--- src/rtl/pc_fetch_unit_pkg.sv ---
`default_nettype none
// ---------------------------------------------------------------------------
// pc_fetch_unit_pkg : shared types and constants for the PC/fetch unit
// Revision 1.0
// ---------------------------------------------------------------------------
package pc_fetch_unit_pkg;

  localparam int PC_W = 64;
  localparam logic [PC_W-1:0] ALIGN_MASK = 64'h3;

  typedef enum logic [1:0] {
    ST_FETCH = 2'd0,
    ST_WAIT  = 2'd1,
    ST_ISSUE = 2'd2,
    ST_FAULT = 2'd3
  } state_t;

  function automatic logic pc_aligned(input logic [PC_W-1:0] pc);
    return (pc & ALIGN_MASK) == '0;
  endfunction

endpackage
`default_nettype wire

--- src/rtl/pc_fetch_unit_if.sv ---
`default_nettype none
// ---------------------------------------------------------------------------
// pc_fetch_unit_if : instruction-memory and decode-side handshake bundle
// Revision 1.0
// ---------------------------------------------------------------------------
interface pc_fetch_unit_if
  import pc_fetch_unit_pkg::*;
#(
  parameter int INST_W = 32
);
  logic              imem_req_valid;
  logic              imem_req_ready;
  logic [PC_W-1:0]   imem_addr;
  logic              imem_rsp_valid;
  logic [INST_W-1:0] imem_rsp_data;
  logic              inst_valid;
  logic              inst_ready;
  logic [PC_W-1:0]   CurrentPC;
  logic [INST_W-1:0] Instruction;
  logic [PC_W-1:0]   NextPC;

  modport master (
    output imem_req_valid, imem_addr, inst_valid, CurrentPC, Instruction,
    input  imem_req_ready, imem_rsp_valid, imem_rsp_data, inst_ready, NextPC
  );

  modport slave (
    input  imem_req_valid, imem_addr, inst_valid, CurrentPC, Instruction,
    output imem_req_ready, imem_rsp_valid, imem_rsp_data, inst_ready, NextPC
  );
endinterface
`default_nettype wire

--- src/rtl/pc_fetch_unit_pc_register.sv ---
`default_nettype none
// ---------------------------------------------------------------------------
// pc_register : load-enabled PC register with synchronous reset value
// Revision 1.0
// ---------------------------------------------------------------------------
module pc_register #(
  parameter int               WIDTH     = 64,
  parameter logic [WIDTH-1:0] RESET_VAL = '0
) (
  input  wire logic             clk,
  input  wire logic             rst,
  input  wire logic             ld_i,
  input  wire logic [WIDTH-1:0] d_i,
  output logic      [WIDTH-1:0] q_o
);
  logic [WIDTH-1:0] pc_q;

  always_ff @(posedge clk) begin
    if (rst) begin
      pc_q <= RESET_VAL;
    end else if (ld_i) begin
      pc_q <= d_i;
    end
  end

  assign q_o = pc_q;
endmodule
`default_nettype wire

--- src/rtl/pc_fetch_unit.sv ---
`default_nettype none
// ---------------------------------------------------------------------------
// pc_fetch_unit : FETCH/WAIT/ISSUE sequencer presenting one instruction at a time
// Revision 1.0
// ---------------------------------------------------------------------------
module pc_fetch_unit
  import pc_fetch_unit_pkg::*;
#(
  parameter logic [PC_W-1:0] RESET_PC = 64'h0,
  parameter int              INST_W   = 32
) (
  input  wire logic        CLK,
  input  wire logic        Reset,
  pc_fetch_unit_if.master  bus,
  output logic             fault,
  output logic [31:0]      fetch_count
);
  state_t            state_q;
  logic              req_valid_q;
  logic              inst_valid_q;
  logic              fault_q;
  logic [INST_W-1:0] instr_q;
  logic [31:0]       count_q;
  logic [PC_W-1:0]   pc_q;
  logic              handshake;
  logic              pc_load_d;

  assign handshake = (state_q == ST_ISSUE) && inst_valid_q && bus.inst_ready;
  assign pc_load_d = handshake && pc_aligned(bus.NextPC);

  pc_register #(
    .WIDTH     (PC_W),
    .RESET_VAL (RESET_PC)
  ) u_pc (
    .clk  (CLK),
    .rst  (Reset),
    .ld_i (pc_load_d),
    .d_i  (bus.NextPC),
    .q_o  (pc_q)
  );

  // Valids are registered alongside the state so they change only with it.
  always_ff @(posedge CLK) begin
    if (Reset) begin
      state_q      <= ST_FETCH;
      req_valid_q  <= 1'b1;
      inst_valid_q <= 1'b0;
      fault_q      <= 1'b0;
      instr_q      <= '0;
      count_q      <= '0;
    end else begin
      case (state_q)
        ST_FETCH: begin
          if (bus.imem_req_ready) begin
            state_q     <= ST_WAIT;
            req_valid_q <= 1'b0;
          end
        end
        ST_WAIT: begin
          if (bus.imem_rsp_valid) begin
            state_q      <= ST_ISSUE;
            instr_q      <= bus.imem_rsp_data;
            inst_valid_q <= 1'b1;
          end
        end
        ST_ISSUE: begin
          if (handshake) begin
            inst_valid_q <= 1'b0;
            count_q      <= count_q + 32'd1;
            if (pc_aligned(bus.NextPC)) begin
              state_q     <= ST_FETCH;
              req_valid_q <= 1'b1;
            end else begin
              state_q <= ST_FAULT;
              fault_q <= 1'b1;
            end
          end
        end
        ST_FAULT: begin
          state_q <= ST_FAULT;
        end
        default: begin
          state_q <= ST_FETCH;
        end
      endcase
    end
  end

  assign bus.imem_req_valid = req_valid_q;
  assign bus.imem_addr      = pc_q;
  assign bus.inst_valid     = inst_valid_q;
  assign bus.CurrentPC      = pc_q;
  assign bus.Instruction    = instr_q;
  assign fault              = fault_q;
  assign fetch_count        = count_q;
endmodule
`default_nettype wire

--- src/flat_wrapper.sv ---
// flat-port wrapper written by rule: the top's interface ports become plain ports
module pc_fetch_unit_flat import pc_fetch_unit_pkg::*;
#(
  parameter logic [PC_W-1:0] RESET_PC = 64'h0,
  parameter int              INST_W   = 32
)
  (CLK, Reset, fault, fetch_count, bus_imem_req_valid, bus_imem_addr, bus_inst_valid, bus_CurrentPC, bus_Instruction, bus_imem_req_ready, bus_imem_rsp_valid, bus_imem_rsp_data, bus_inst_ready, bus_NextPC);
  pc_fetch_unit_if #(.INST_W(INST_W)) bus_i ();
  input  wire logic CLK;
  input  wire logic Reset;
  output logic fault;
  output logic [31:0] fetch_count;
  output wire logic [$bits(bus_i.imem_req_valid)-1:0] bus_imem_req_valid;
  output wire logic [$bits(bus_i.imem_addr)-1:0] bus_imem_addr;
  output wire logic [$bits(bus_i.inst_valid)-1:0] bus_inst_valid;
  output wire logic [$bits(bus_i.CurrentPC)-1:0] bus_CurrentPC;
  output wire logic [$bits(bus_i.Instruction)-1:0] bus_Instruction;
  input wire logic [$bits(bus_i.imem_req_ready)-1:0] bus_imem_req_ready;
  input wire logic [$bits(bus_i.imem_rsp_valid)-1:0] bus_imem_rsp_valid;
  input wire logic [$bits(bus_i.imem_rsp_data)-1:0] bus_imem_rsp_data;
  input wire logic [$bits(bus_i.inst_ready)-1:0] bus_inst_ready;
  input wire logic [$bits(bus_i.NextPC)-1:0] bus_NextPC;
  assign bus_imem_req_valid = bus_i.imem_req_valid;
  assign bus_imem_addr = bus_i.imem_addr;
  assign bus_inst_valid = bus_i.inst_valid;
  assign bus_CurrentPC = bus_i.CurrentPC;
  assign bus_Instruction = bus_i.Instruction;
  assign bus_i.imem_req_ready = bus_imem_req_ready;
  assign bus_i.imem_rsp_valid = bus_imem_rsp_valid;
  assign bus_i.imem_rsp_data = bus_imem_rsp_data;
  assign bus_i.inst_ready = bus_inst_ready;
  assign bus_i.NextPC = bus_NextPC;
  pc_fetch_unit #(.RESET_PC(RESET_PC), .INST_W(INST_W)) u_core (.CLK(CLK), .Reset(Reset), .bus(bus_i), .fault(fault), .fetch_count(fetch_count));
endmodule
--- config.mk ---
export PLATFORM = ihp-sg13g2
export DESIGN_NAME = pc_fetch_unit_flat
export DESIGN_NICKNAME = d
export VERILOG_FILES = /design/src/rtl/pc_fetch_unit_pkg.sv /design/src/rtl/pc_fetch_unit_if.sv /design/src/rtl/pc_fetch_unit_pc_register.sv /design/src/rtl/pc_fetch_unit.sv /design/src/flat_wrapper.sv
export SDC_FILE = /design/constraint.sdc
export NUM_CORES = 1
export LEC_CHECK = 0
export BUFFER_PORTS_ARGS = -buffer_cell sg13g2_buf_2
export CAP_MARGIN = 20
export CORE_MARGIN = 35
export CORE_UTILIZATION = 49
export CTS_CLUSTER_DIAMETER = 60
export DETAILED_ROUTE_END_ITERATION = 7
export GPL_TIMING_DRIVEN = 0
export PLACE_DENSITY = 0.82
export SLEW_MARGIN = 5
export SYNTH_ARGS = -nofsm -noshare
export SYNTH_HDL_FRONTEND = slang
export SYNTH_SLANG_ARGS = --single-unit
--- constraint.sdc ---
create_clock -name CLK -period 1.5 [get_ports CLK]
set_input_delay 0.3 -clock CLK [delete_from_list [all_inputs] [get_ports CLK]]
set_output_delay 0.3 -clock CLK [all_outputs]
set_load 0.05 [all_outputs]
==> out/metrics.csv, run 1 <==
stage,metric,value,unit
hold_path,min-delay src,bus_imem_rsp_data[21],
worst_setup_path,Critical Path AT,1.62,ns
finish,share of cells above drive strength 1,32.94,%
cts,"CTS clk-pin slew, worst paths",0.03,ns
hold_path,worst hold path stage count,3,
cts,Sink Count,133,
finish,fill cell count,976,
logic_synthesis,post-synthesis mux area share,0.1620,%
finish,Diodes inserted,0,
logic_synthesis,#FFs+latches synth,133,
timing,RSZ-0062 raised after global routing,no,
status,status,"finished, violations left",
finish,fin area,16700,um^2
timing,fin crit period,1.396,ns
worst_setup_path,CP peak stage delay,0.21,ns
floorplan,row cnt,39,
global_route,vias in the first global route,6127,
timing,relative slew slack,87.75,%
detailed_routing,vias,6072,
placement,dpl hpwl,29.24,mm
global_route,grt Metal2 use,23.50,%
worst_setup_path,crit path kind,reg2reg,
status,failing checks,max-fanout violations,
worst_setup_path,"Max FO, Critical Path",8,
floorplan,DIE HEIGHT,221.2,um
worst_setup_path,Worst R2R Start,u_core.state_q[0],
power,share of power burned in registers,50.2,%
logic_synthesis,post-synthesis compound-gate area fraction,10.11,%
power,sw frac,16.09,%
timing,worst slew pin tran,0.3072,ns
worst_setup_path,WP buf/inv,4,
logic_synthesis,Avg Inst Size Synth,16.59,um^2
floorplan,Starting Density,50.41,%
worst_setup_path,critical path cell sequence,"nand2b_2, or2_1, nor3_1, buf_2, buf_4, buf_4, buf_4, nand2_1, a21oi_1",
timing,Final period util,93.06,%
worst_setup_path,"reg-to-reg slack, setup",0.10,ns
detailed_routing,ANT nets after route,0,
detailed_routing,Initial DRC Count,376,
floorplan,I/O Pins,296,
worst_setup_path,Most common cell on crit path,buf_4,
worst_setup_path,FF-to-FF End,u_core.u_pc.q_o[41],
worst_setup_path,Worst Setup End Kind,flip-flop,
power,P_int,8.161,mW
detailed_routing,DRC errors left,0,
floorplan,core footprint,22220,um^2
detailed_routing,routed wire length,35.60,mm
detailed_routing,DR pass1 iterations,4,
floorplan,Die X,221.2,um
hold_path,WHS Endpoint,u_core.bus.Instruction[21],
timing,Layout Skew,0.006282,ns
logic_synthesis,Syn Std Cell Area,11200,um^2
floorplan,n_taps,0,
finish,nets,1294,
detailed_routing,routed length per instance,29.77,um
finish,"commonest non-fill, non-tap cells in the layout","buf_2 (315), nand2_1 (206), tiehi (133)",
power,sw power,1.565,mW
logic_synthesis,xor and xnor area share after synthesis,2.462,%
power,Power Density,582.4,nW/um^2
floorplan,Die ar.,48920,um^2
finish,Area Overhead vs Synth,49.12,%
logic_synthesis,Mapped Cells,675,
detailed_routing,Via density,5.077,
power,worst vdd rail ir drop,23.40,mV
logic_synthesis,warning count from the yosys run,1,
placement,number of port buffers,294,
worst_setup_path,worst reg-to-reg path cell count,9,
timing,final hold viol count,0,
power,combinational fraction of design power,3.8,%
logic_synthesis,top_reg_cell synth,dfrbpq_1,
global_route,GR Overflow Total,0,
timing,max-fanout violation count,1,
global_route,Metal4 Use GR,0,%
run,max cap viols,0,
timing,fmax,716.4,MHz
global_route,Metal3 usage,14.79,%
cts,Clock Latency Late Sink,0.37,ns
worst_setup_path,data required time of the worst path,1.73,ns
global_route,All-Layer GR Usage,9.350,%
cts,cts hold-fix bufs,0,
placement,GPL Wtd Cong,0.6179,
power,Final Power,9.727,mW
timing,Setup-failing EPs final,0,
cts,H-tree levels,5,
finish,"commonest non-fill, non-tap cell in the layout",buf_2,
global_route,Top Usage Layer GRT,Metal2,
worst_setup_path,Worst setup SP type,flip-flop,
power,clock group share of total power,45.9,%
timing,max-slew violation count,0,
logic_synthesis,post-synthesis simple-gate area fraction,20.85,%
cts,clk buf depth,3,
worst_setup_path,"Slowest-stage cell, CP",dfrbpq_1,
hold_path,HP Class,in2reg,
logic_synthesis,distinct cell type count after synthesis,34,
logic_synthesis,register area share after synthesis,58.17,%
global_route,largest net degree at the start of global routing,17,
placement,dpl cell area,15090,um^2
global_route,initial antenna violation count,0,
worst_setup_path,critical path's top delay family,simple AND/OR/NAND/NOR gates,
logic_synthesis,largest family of logic cells by synthesized area,simple AND/OR/NAND/NOR gates,
global_route,first-pass GRT wire length,49.67,mm
cts,CTS tree,done,
cts,CTS Buf Count,49,
cts,CTS root buf,buf_8,
power,Leak Pwr,468.4,nW
-- state kept, by name (all words and copies together) (netlist names) --
signal	count
u_core.u_pc.q_o	64
u_core.bus.Instruction	32
u_core.fetch_count	32
u_core.state_q	2
u_core.bus.imem_req_valid	1
u_core.bus.inst_valid	1
u_core.fault	1
-- Yosys cell counts, types with 2 or more instances --
library cell	n	area, um^2
or3_2	5	72.58
buf_4	8	116.1
and2_1	4	36.29
nand3_1	12	108.9
xor2_1	14	203.2
dfrbpq_1	133	6516
nor3_1	2	18.14
buf_1	87	631.4
buf_2	8	72.58
nand2_1	206	1495
nand2b_1	2	18.14
xnor2_1	5	72.58
inv_1	5	27.22
a21oi_1	106	961.6
and3_1	4	50.80
nor4_1	2	21.77
nor3_2	4	65.32
o21ai_1	14	127.0
or3_1	6	76.20
a21oi_2	3	43.55
nor2_1	25	181.4
nand4_1	8	87.09
-- power by group through the flow --
stage / Combinational, mW / Clock (mW) / Sequential (mW)
final: 0.374 / 4.47 / 4.88
after global routing: 0.408 / 4.67 / 4.88
after CTS: 0.368 / 4.48 / 4.88
after floorplan: 0.120 / 0 / 4.99
after global placement: 0.344 / 0 / 4.92
after detailed placement: 0.364 / 0 / 4.92
-- per-stage QoR --
stage          setup WS, ns  utilization, %  instances  hold WS, ns  setup TNS (ns)
2_1_floorplan        0.2277               -        807       0.3081               0
3_3_place_gp         0.2032           66.72       1101       0.2855               0
3_5_place_dp        -0.2022           67.93       1138       0.2902          -8.528
4_1_cts             0.01078           74.94       1194      0.07925               0
5_1_grt            0.008282           75.17       1196      0.07589               0
6_report             0.1041           75.17       1196      0.09740               0
-- cells by family (layout without fill, tap and decap cells) --
logic type             after synthesis  count (layout)
AND/OR/NAND/NOR                    288             288
flip-flops                         133             133
AO/OA/AOI/OAI                      123             123
buffers and inverters              110             499
XOR/XNOR                            19              19
other                                1             133
multiplexers                         1               1
-- repair_timing --
item,4_1_cts,5_1_grt
gates resized for setup,6,14
pin swaps,2,5
setup endpoints to repair,59,56
setup buffers,2,2
-- routing by layer --
| layer | vias to the layer above | share of wire [%] | routed length [um] |
|---|---|---|---|
| Metal2 | 2771 | 55 | 19480 |
| Metal5 | - | 0.020 | 7 |
| Metal1 | 3168 | - | - |
| Metal3 | 129 | 43 | 15400 |
| Metal4 | 4 | 2.0 | 713 |
-- layout make-up --
| type | instances | area, um^2 | area share (%) |
|---|---|---|---|
| inverters | 5 | 27.22 | 0.1630 |
| flip-flops and latches | 133 | 6517 | 39.02 |
| repair buffers | 335 | 3010 | 18.02 |
| clock buffers | 49 | 1504 | 9.006 |
| tie cells | 133 | 965.3 | 5.779 |
| clock inverters | 5 | 27.22 | 0.1630 |
| multi-input cells | 431 | 3761 | 22.52 |
| plain buffers | 105 | 889.1 | 5.323 |
-- worst max path at each step --
stage	from	slack, ns	end	depth (start not counted)
after global placement	bus_inst_ready	0.20	u_core.u_pc.q_o[63]	8
after CTS	u_core.state_q[0]	0.01	u_core.u_pc.q_o[30]	9
after global routing	u_core.state_q[0]	0.008	u_core.fetch_count[23]	8
final	u_core.state_q[0]	0.10	u_core.u_pc.q_o[41]	9
after detailed placement	bus_inst_ready	-0.20	u_core.u_pc.q_o[3]	10
after floorplan	u_core.fetch_count[2]	0.23	u_core.fetch_count[31]	6
-- worst register-to-register path, stage by stage, from the launching register on --
cell and delay, ns:
dfrbpq_1 0.21, nand2b_2 0.17, or2_1 0.16, nor3_1 0.09
buf_2 0.11, buf_4 0.13, buf_4 0.12, buf_4 0.12
nand2_1 0.07, a21oi_1 0.10
Power figures use the tool's default switching activity.
==> inputs of run 2 (changes only) <==
- CORE_UTILIZATION: 49 -> 50
- PLACE_DENSITY: 0.82 -> 0.83
- SYNTH_HIERARCHICAL: not set -> 1
==> out/metrics.csv, run 2 <==
stage,metric,value,unit,change
timing,Layout Skew,0.004235,ns,was 0.006282 ns
worst_setup_path,WP buf/inv,5,,was 4
worst_setup_path,Worst Setup End Kind,flip-flop,,unchanged
worst_setup_path,"Slowest-stage cell, CP",dfrbpq_2,,was dfrbpq_1
detailed_routing,Via density,4.890,,was 5.077
logic_synthesis,Syn Std Cell Area,11860,um^2,was 11200 um^2
cts,"CTS clk-pin slew, worst paths",0.02,ns,was 0.03 ns
logic_synthesis,"area leader, netlist",dfrbpq_1,,unchanged
placement,number of port buffers,294,,unchanged
global_route,first-pass GRT wire length,48.95,mm,was 49.67 mm
global_route,All-Layer GR Usage,8.785,%,was 9.350%
timing,fin crit period,1.424,ns,was 1.396 ns
timing,worst slew pin tran,0.2678,ns,was 0.3072 ns
floorplan,Starting Density,51.06,%,was 50.41%
timing,fmax,702.2,MHz,was 716.4 MHz
finish,Diodes inserted,0,,unchanged
logic_synthesis,Mapped Cells,679,,was 675
worst_setup_path,crit path kind,reg2reg,,unchanged
placement,dpl hpwl,28.23,mm,was 29.24 mm
timing,max-fanout violation count,1,,unchanged
finish,max reg flops,64,,unchanged
finish,nets,1311,,was 1294
cts,CTS root buf,buf_8,,unchanged
logic_synthesis,Avg Inst Size Synth,17.47,um^2,was 16.59 um^2
worst_setup_path,critical path's top delay family,buffers and inverters,,was simple AND/OR/NAND/NOR gates
detailed_routing,Initial DRC Count,275,,was 376
hold_path,HP Class,in2reg,,unchanged
timing,Final period util,94.94,%,was 93.06%
power,Power Density,555.7,nW/um^2,was 582.4 nW/um^2
placement,GPL Wtd Cong,0.6141,,was 0.6179
floorplan,n_taps,0,,unchanged
placement,dpl cell area,15750,um^2,was 15090 um^2
detailed_routing,routed length per instance,28.40,um,was 29.77 um
cts,cts hold-fix bufs,0,,unchanged
global_route,GR Overflow Total,0,,unchanged
detailed_routing,Metal3 wire length,15.41,mm,was 15.40 mm
worst_setup_path,critical path cell sequence,"nand2b_1, or2_2, nand2b_2, inv_2, buf_16, buf_8, buf_16, buf_1, nand2b_1, a21oi_2",,"was nand2b_2, or2_1, nor3_1, buf_2, buf_4, buf_4, buf_4, nand2_1, a21oi_1"
detailed_routing,Metal4 wire len,489,um,was 713 um
logic_synthesis,distinct cell type count after synthesis,29,,was 34
worst_setup_path,Worst setup SP type,flip-flop,,unchanged
floorplan,DIE HEIGHT,224.0,um,was 221.2 um
cts,H-tree levels,5,,unchanged
worst_setup_path,Critical Path AT,1.66,ns,was 1.62 ns
finish,Area Overhead vs Synth,47.38,%,was 49.12%
detailed_routing,DR pass1 iterations,4,,unchanged
worst_setup_path,data required time of the worst path,1.73,ns,about the same
timing,final hold viol count,0,,unchanged
detailed_routing,DRC errors left,0,,unchanged
worst_setup_path,"Max FO, Critical Path",8,,unchanged
timing,max-slew violation count,0,,unchanged
logic_synthesis,Synth area leaders,"dfrbpq_1 (55%), nand2_1 (8.7%), a21oi_2 (6.9%)",,"was dfrbpq_1 (58%), nand2_1 (13%), a21oi_1 (8.6%)"
detailed_routing,ANT nets after route,0,,unchanged
global_route,largest net degree at the start of global routing,17,,unchanged
cts,CTS Buf Count,49,,unchanged
logic_synthesis,top_reg_cell synth,dfrbpq_1,,unchanged
finish,fin area,17480,um^2,was 16700 um^2
status,status,"finished, violations left",,unchanged
cts,Sink Count,133,,unchanged
floorplan,core footprint,23220,um^2,was 22220 um^2
finish,share of cells above drive strength 1,36.77,%,was 32.94%
detailed_routing,routed wire length,34.44,mm,was 35.60 mm
timing,relative slew slack,89.32,%,was 87.75%
cts,Clock Latency Late Sink,0.36,ns,was 0.37 ns
cts,CTS tree,done,,unchanged
floorplan,Die ar.,50180,um^2,was 48920 um^2
logic_synthesis,synth cell count leaders,"nand2_1 (142), dfrbpq_1 (133), buf_1 (83)",,"was nand2_1 (206), dfrbpq_1 (133), a21oi_1 (106)"
logic_synthesis,#FFs+latches synth,133,,unchanged
power,worst vdd rail ir drop,7.388,mV,was 23.40 mV
global_route,initial antenna violation count,0,,unchanged
floorplan,Die X,224.0,um,was 221.2 um
timing,Setup-failing EPs final,0,,unchanged
status,failing checks,max-fanout violations,,unchanged
global_route,vias in the first global route,6087,,was 6127
floorplan,I/O Pins,296,,unchanged
finish,Finished Layout Cells,1213,,was 1196
finish,"commonest non-fill, non-tap cells in the layout","buf_2 (312), nand2_1 (141), tiehi (133)",,"was buf_2 (315), nand2_1 (206), tiehi (133)"
logic_synthesis,register area share after synthesis,54.94,%,was 58.17%
logic_synthesis,Synth top area share,54.94,%,was 58.17%
floorplan,row cnt,40,,was 39
worst_setup_path,CP peak stage delay,0.20,ns,was 0.21 ns
detailed_routing,Metal2 WL,18.55,mm,was 19.48 mm
logic_synthesis,top-count cell post-synth,nand2_1,,unchanged
cts,clk buf depth,3,,unchanged
detailed_routing,vias,5932,,was 6072
logic_synthesis,warning count from the yosys run,5,,was 1
finish,"commonest non-fill, non-tap cell in the layout",buf_2,,unchanged
power,Leak Pwr,496.3,nW,was 468.4 nW
placement,Inst Count DP,1141,,was 1138
run,max cap viols,0,,unchanged
==> run 2: changes by cell type in the layout (fill, tap and decap cells not counted), moves of 4 or more <==
cell,before,now
o21ai_1,14,10
buf_8,34,39
a21oi_1,106,53
buf_1,112,125
nand4_1,8,12
nor2_1,25,33
nand2b_1,2,66
and4_1,0,4
buf_4,11,4
or3_2,5,0
buf_16,17,23
nand2_1,206,141
a21oi_2,3,56
==> run 2: layout make-up <==
| cell class | count | area (um^2) |
|---|---|---|
| sequential | 133 | 6523 |
| tie | 133 | 965.3 |
| fill | 1034 | 5746 |
| clock inverter | 5 | 27.22 |
| buffer | 104 | 1139 |
| timing repair buffer | 350 | 3115 |
| clock buffer | 49 | 1504 |
| multi-input combinational | 435 | 4180 |
| inverter | 4 | 23.59 |
==> run 2: cell families after synthesis <==
| group | count (synthesis) | synth area share (%) |
|---|---|---|
| AOI/OAI and AO/OA | 119 | 11.67 |
| xor gates and xnor gates | 22 | 2.693 |
| buffers and inverters | 109 | 9.838 |
| DFF | 133 | 54.94 |
| muxes | 1 | 0.1530 |
| other | 2 | 0.1224 |
| and+or+nand+nor | 293 | 20.58 |
==> run 2: worst paths after layout <==
kind | endpoint | start | depth (start not counted) | slack, ns
min reg2reg | u_core/bus.Instruction[2] | u_core/bus.Instruction[2] | 2 | 0.29
max reg2reg | u_core/u_pc/q_o[59] | u_core/state_q[1] | 10 | 0.08
min | u_core/u_pc/q_o[61] | Reset | 2 | 0.07
max | u_core/u_pc/q_o[59] | u_core/state_q[1] | 10 | 0.08
==> run 2: metrics by stage <==
stage	TNS [ns]	setup WS (ns)	power [mW]	util (%)	hold slack [ns]
after CTS	0	0.004204	9.734	75.06	0.06124
final	0	0.07593	9.712	75.26	0.07321
after detailed placement	-43.82	-0.7631	5.280	67.80	0.2891
after floorplan	0	0.05427	5.109	-	0.2824
after global routing	-0.03747	-0.01306	9.967	75.26	0.05041
after global placement	-0.1733	-0.1269	5.260	66.64	0.2858
==> run 2: layer usage <==
metal	global-route usage, %	vias to the layer above	share of wire [%]
Metal1	-	3195	-
Metal2	21.83	2657	54
Metal3	14.01	80	45
Metal4	0.1015	0	1.4
Metal5	0	-	0
==> run 2: timing repair <==
action / in CTS / in global routing
setup buffers: 16 / 4
resized for setup: 12 / 10
endpoints found under the setup margin: 79 / 72
endpoints found under the hold margin: 0 / 0
pin swaps: 4 / 3
==> run 2: power by group <==
part / switching (mW) / internal (mW)
Clock: 1.29 / 3.16
Combinational: 0.244 / 0.133
Sequential: 0.0148 / 4.87
==> inputs of run 3 (changes only) <==
- CORE_ASPECT_RATIO: not set -> 0.7
==> out/metrics.csv, run 3 (same netlist as run 2, synthesis figures left out) <==
stage,metric,value,unit,change
status,status,"finished, violations left",,unchanged
status,failing checks,max-fanout violations,,unchanged
worst_setup_path,Critical Path AT,1.68,ns,was 1.66 ns
floorplan,n_taps,0,,unchanged
placement,GPL Wtd Cong,0.6294,,was 0.6141
detailed_routing,DR pass1 iterations,4,,unchanged
detailed_routing,Via density,4.929,,was 4.890
finish,Finished Layout Cells,1204,,was 1213
placement,number of port buffers,294,,unchanged
floorplan,Die X,254.1,um,was 224.0 um
cts,clk buf depth,3,,unchanged
finish,nets,1302,,was 1311
floorplan,Die ar.,50520,um^2,was 50180 um^2
detailed_routing,ANT nets after route,0,,unchanged
global_route,All-Layer GR Usage,9.065,%,was 8.785%
finish,Area Overhead vs Synth,46.91,%,was 47.38%
placement,dpl hpwl,29.70,mm,was 28.23 mm
floorplan,Starting Density,51.71,%,was 51.06%
global_route,largest net degree at the start of global routing,17,,unchanged
cts,CTS root buf,buf_8,,unchanged
floorplan,DIE HEIGHT,198.9,um,was 224.0 um
detailed_routing,DRC errors left,0,,unchanged
finish,"commonest non-fill, non-tap cells in the layout","buf_2 (313), nand2_1 (140), tiehi (133)",,"was buf_2 (312), nand2_1 (141), tiehi (133)"
cts,CTS Buf Count,49,,unchanged
finish,max reg flops,64,,unchanged
cts,H-tree levels,5,,unchanged
finish,share of cells above drive strength 1,37.04,%,was 36.77%
floorplan,I/O Pins,296,,unchanged
timing,Layout Skew,0.009449,ns,was 0.004235 ns
power,Leak Pwr,477.6,nW,was 496.3 nW
power,Power Density,558.4,nW/um^2,was 555.7 nW/um^2
finish,Diodes inserted,0,,unchanged
timing,max-fanout violation count,1,,unchanged
timing,fin crit period,1.436,ns,was 1.424 ns
placement,Inst Count DP,1141,,unchanged
timing,relative slew slack,88.99,%,was 89.32%
timing,fmax,696.6,MHz,was 702.2 MHz
cts,Clock Latency Late Sink,0.37,ns,was 0.36 ns
detailed_routing,vias,5935,,was 5932
global_route,initial antenna violation count,0,,unchanged
detailed_routing,Metal2 WL,19.04,mm,was 18.55 mm
finish,final core occ,75.97,%,was 75.26%
detailed_routing,routed length per instance,29.91,um,was 28.40 um
run,max cap viols,0,,unchanged
worst_setup_path,Worst Setup End Kind,flip-flop,,unchanged
timing,Final period util,95.70,%,was 94.94%
floorplan,row cnt,33,,was 40
finish,"commonest non-fill, non-tap cell in the layout",buf_2,,unchanged
detailed_routing,Metal4 wire len,468,um,was 489 um
worst_setup_path,data required time of the worst path,1.75,ns,was 1.73 ns
power,worst vdd rail ir drop,12.78,mV,was 7.388 mV
floorplan,core footprint,22930,um^2,was 23220 um^2
worst_setup_path,Worst setup SP type,flip-flop,,unchanged
global_route,first-pass GRT wire length,50.59,mm,was 48.95 mm
cts,"CTS clk-pin slew, worst paths",0.03,ns,was 0.02 ns
cts,CTS tree,done,,unchanged
timing,RSZ-0062 raised after global routing,yes,,
worst_setup_path,crit path kind,reg2reg,,unchanged
cts,Sink Count,133,,unchanged
detailed_routing,routed wire length,36.01,mm,was 34.44 mm
timing,Setup-failing EPs final,0,,unchanged
worst_setup_path,"Max FO, Critical Path",6,,was 8
global_route,vias in the first global route,6308,,was 6087
timing,final hold viol count,0,,unchanged
timing,max-slew violation count,0,,unchanged
global_route,GR Overflow Total,0,,unchanged
hold_path,HP Class,in2reg,,unchanged
detailed_routing,Metal3 wire length,16.49,mm,was 15.41 mm
detailed_routing,Initial DRC Count,269,,was 275
timing,worst slew pin tran,0.2762,ns,was 0.2678 ns
[run 3: cell count changes in the layout (fill, tap and decap cells not counted)]
cell	previous run	this run
nand2_2	1	2
buf_2	312	313
buf_1	125	113
dfrbpq_1	129	132
buf_4	4	6
nand2_1	141	140
nand2b_1	66	67
nand2b_2	1	0
dfrbpq_2	4	1
[run 3: final timing paths]
| kind | slack, ns | startpoint | endpoint | cells after the start |
|---|---|---|---|---|
| worst min register to register | 0.29 | u_core/bus.Instruction[2] | u_core/bus.Instruction[2] | 2 |
| worst max-delay path | 0.06 | u_core/fetch_count[11] | u_core/fetch_count[31] | 5 |
| worst max register to register | 0.06 | u_core/fetch_count[11] | u_core/fetch_count[31] | 5 |
| worst min-delay path | 0.08 | Reset | u_core/u_pc/q_o[63] | 2 |
[run 3: final cells by class]
class / count / area, um^2
timing repair buffer: 341 / 3066
buffer: 104 / 1139
fill: 1044 / 5510
sequential: 133 / 6517
tie: 133 / 965.3
multi-input combinational: 435 / 4179
clock buffer: 49 / 1504
inverter: 4 / 23.59
clock inverter: 5 / 27.22
[run 3: worst max-delay path, cell delays in order (launching register included)]
cell and delay, ns:
dfrbpq_1 0.22, and4_1 0.26, and4_1 0.26, nand4_1 0.21, nor3_1 0.18, mux2_1 0.19
[run 3: power breakdown]
group          internal [mW]  switching [mW]  total [mW]
sequential              4.86          0.0166        4.88
combinational          0.131           0.248       0.379
clock                   3.16            1.30        4.47
total                   8.16            1.57        9.73
[run 3: layer usage]
metal | share of wire (%) | GRT usage (%)
Metal5 | 0.039 | 0
Metal4 | 1.3 | 0.2799
Metal3 | 46 | 15.38
Metal2 | 53 | 21.22
[run 3: timing repair]
item	4_1_cts	5_1_grt
endpoints found under the setup margin	72	65
hold buffers	0	0
gates resized for setup	14	11
pin swaps	1	2
endpoints found under the hold margin	0	0
setup buffers	5	5
[run 3: through the flow]
step           setup WS (ns)  total power [mW]  hold WS, ns   TNS, ns  instance area, um^2
6_report             0.06443             9.729      0.08084         0                17420
5_1_grt             -0.03636             9.980      0.06321  -0.09603                17420
4_1_cts             0.002357             9.750      0.07372         0                17350
3_5_place_dp         -0.6685             5.285       0.2870    -38.22                15750
3_3_place_gp        -0.06727             5.263       0.2856  -0.06727                15480
2_1_floorplan        0.05427             5.109       0.2824         0                12810
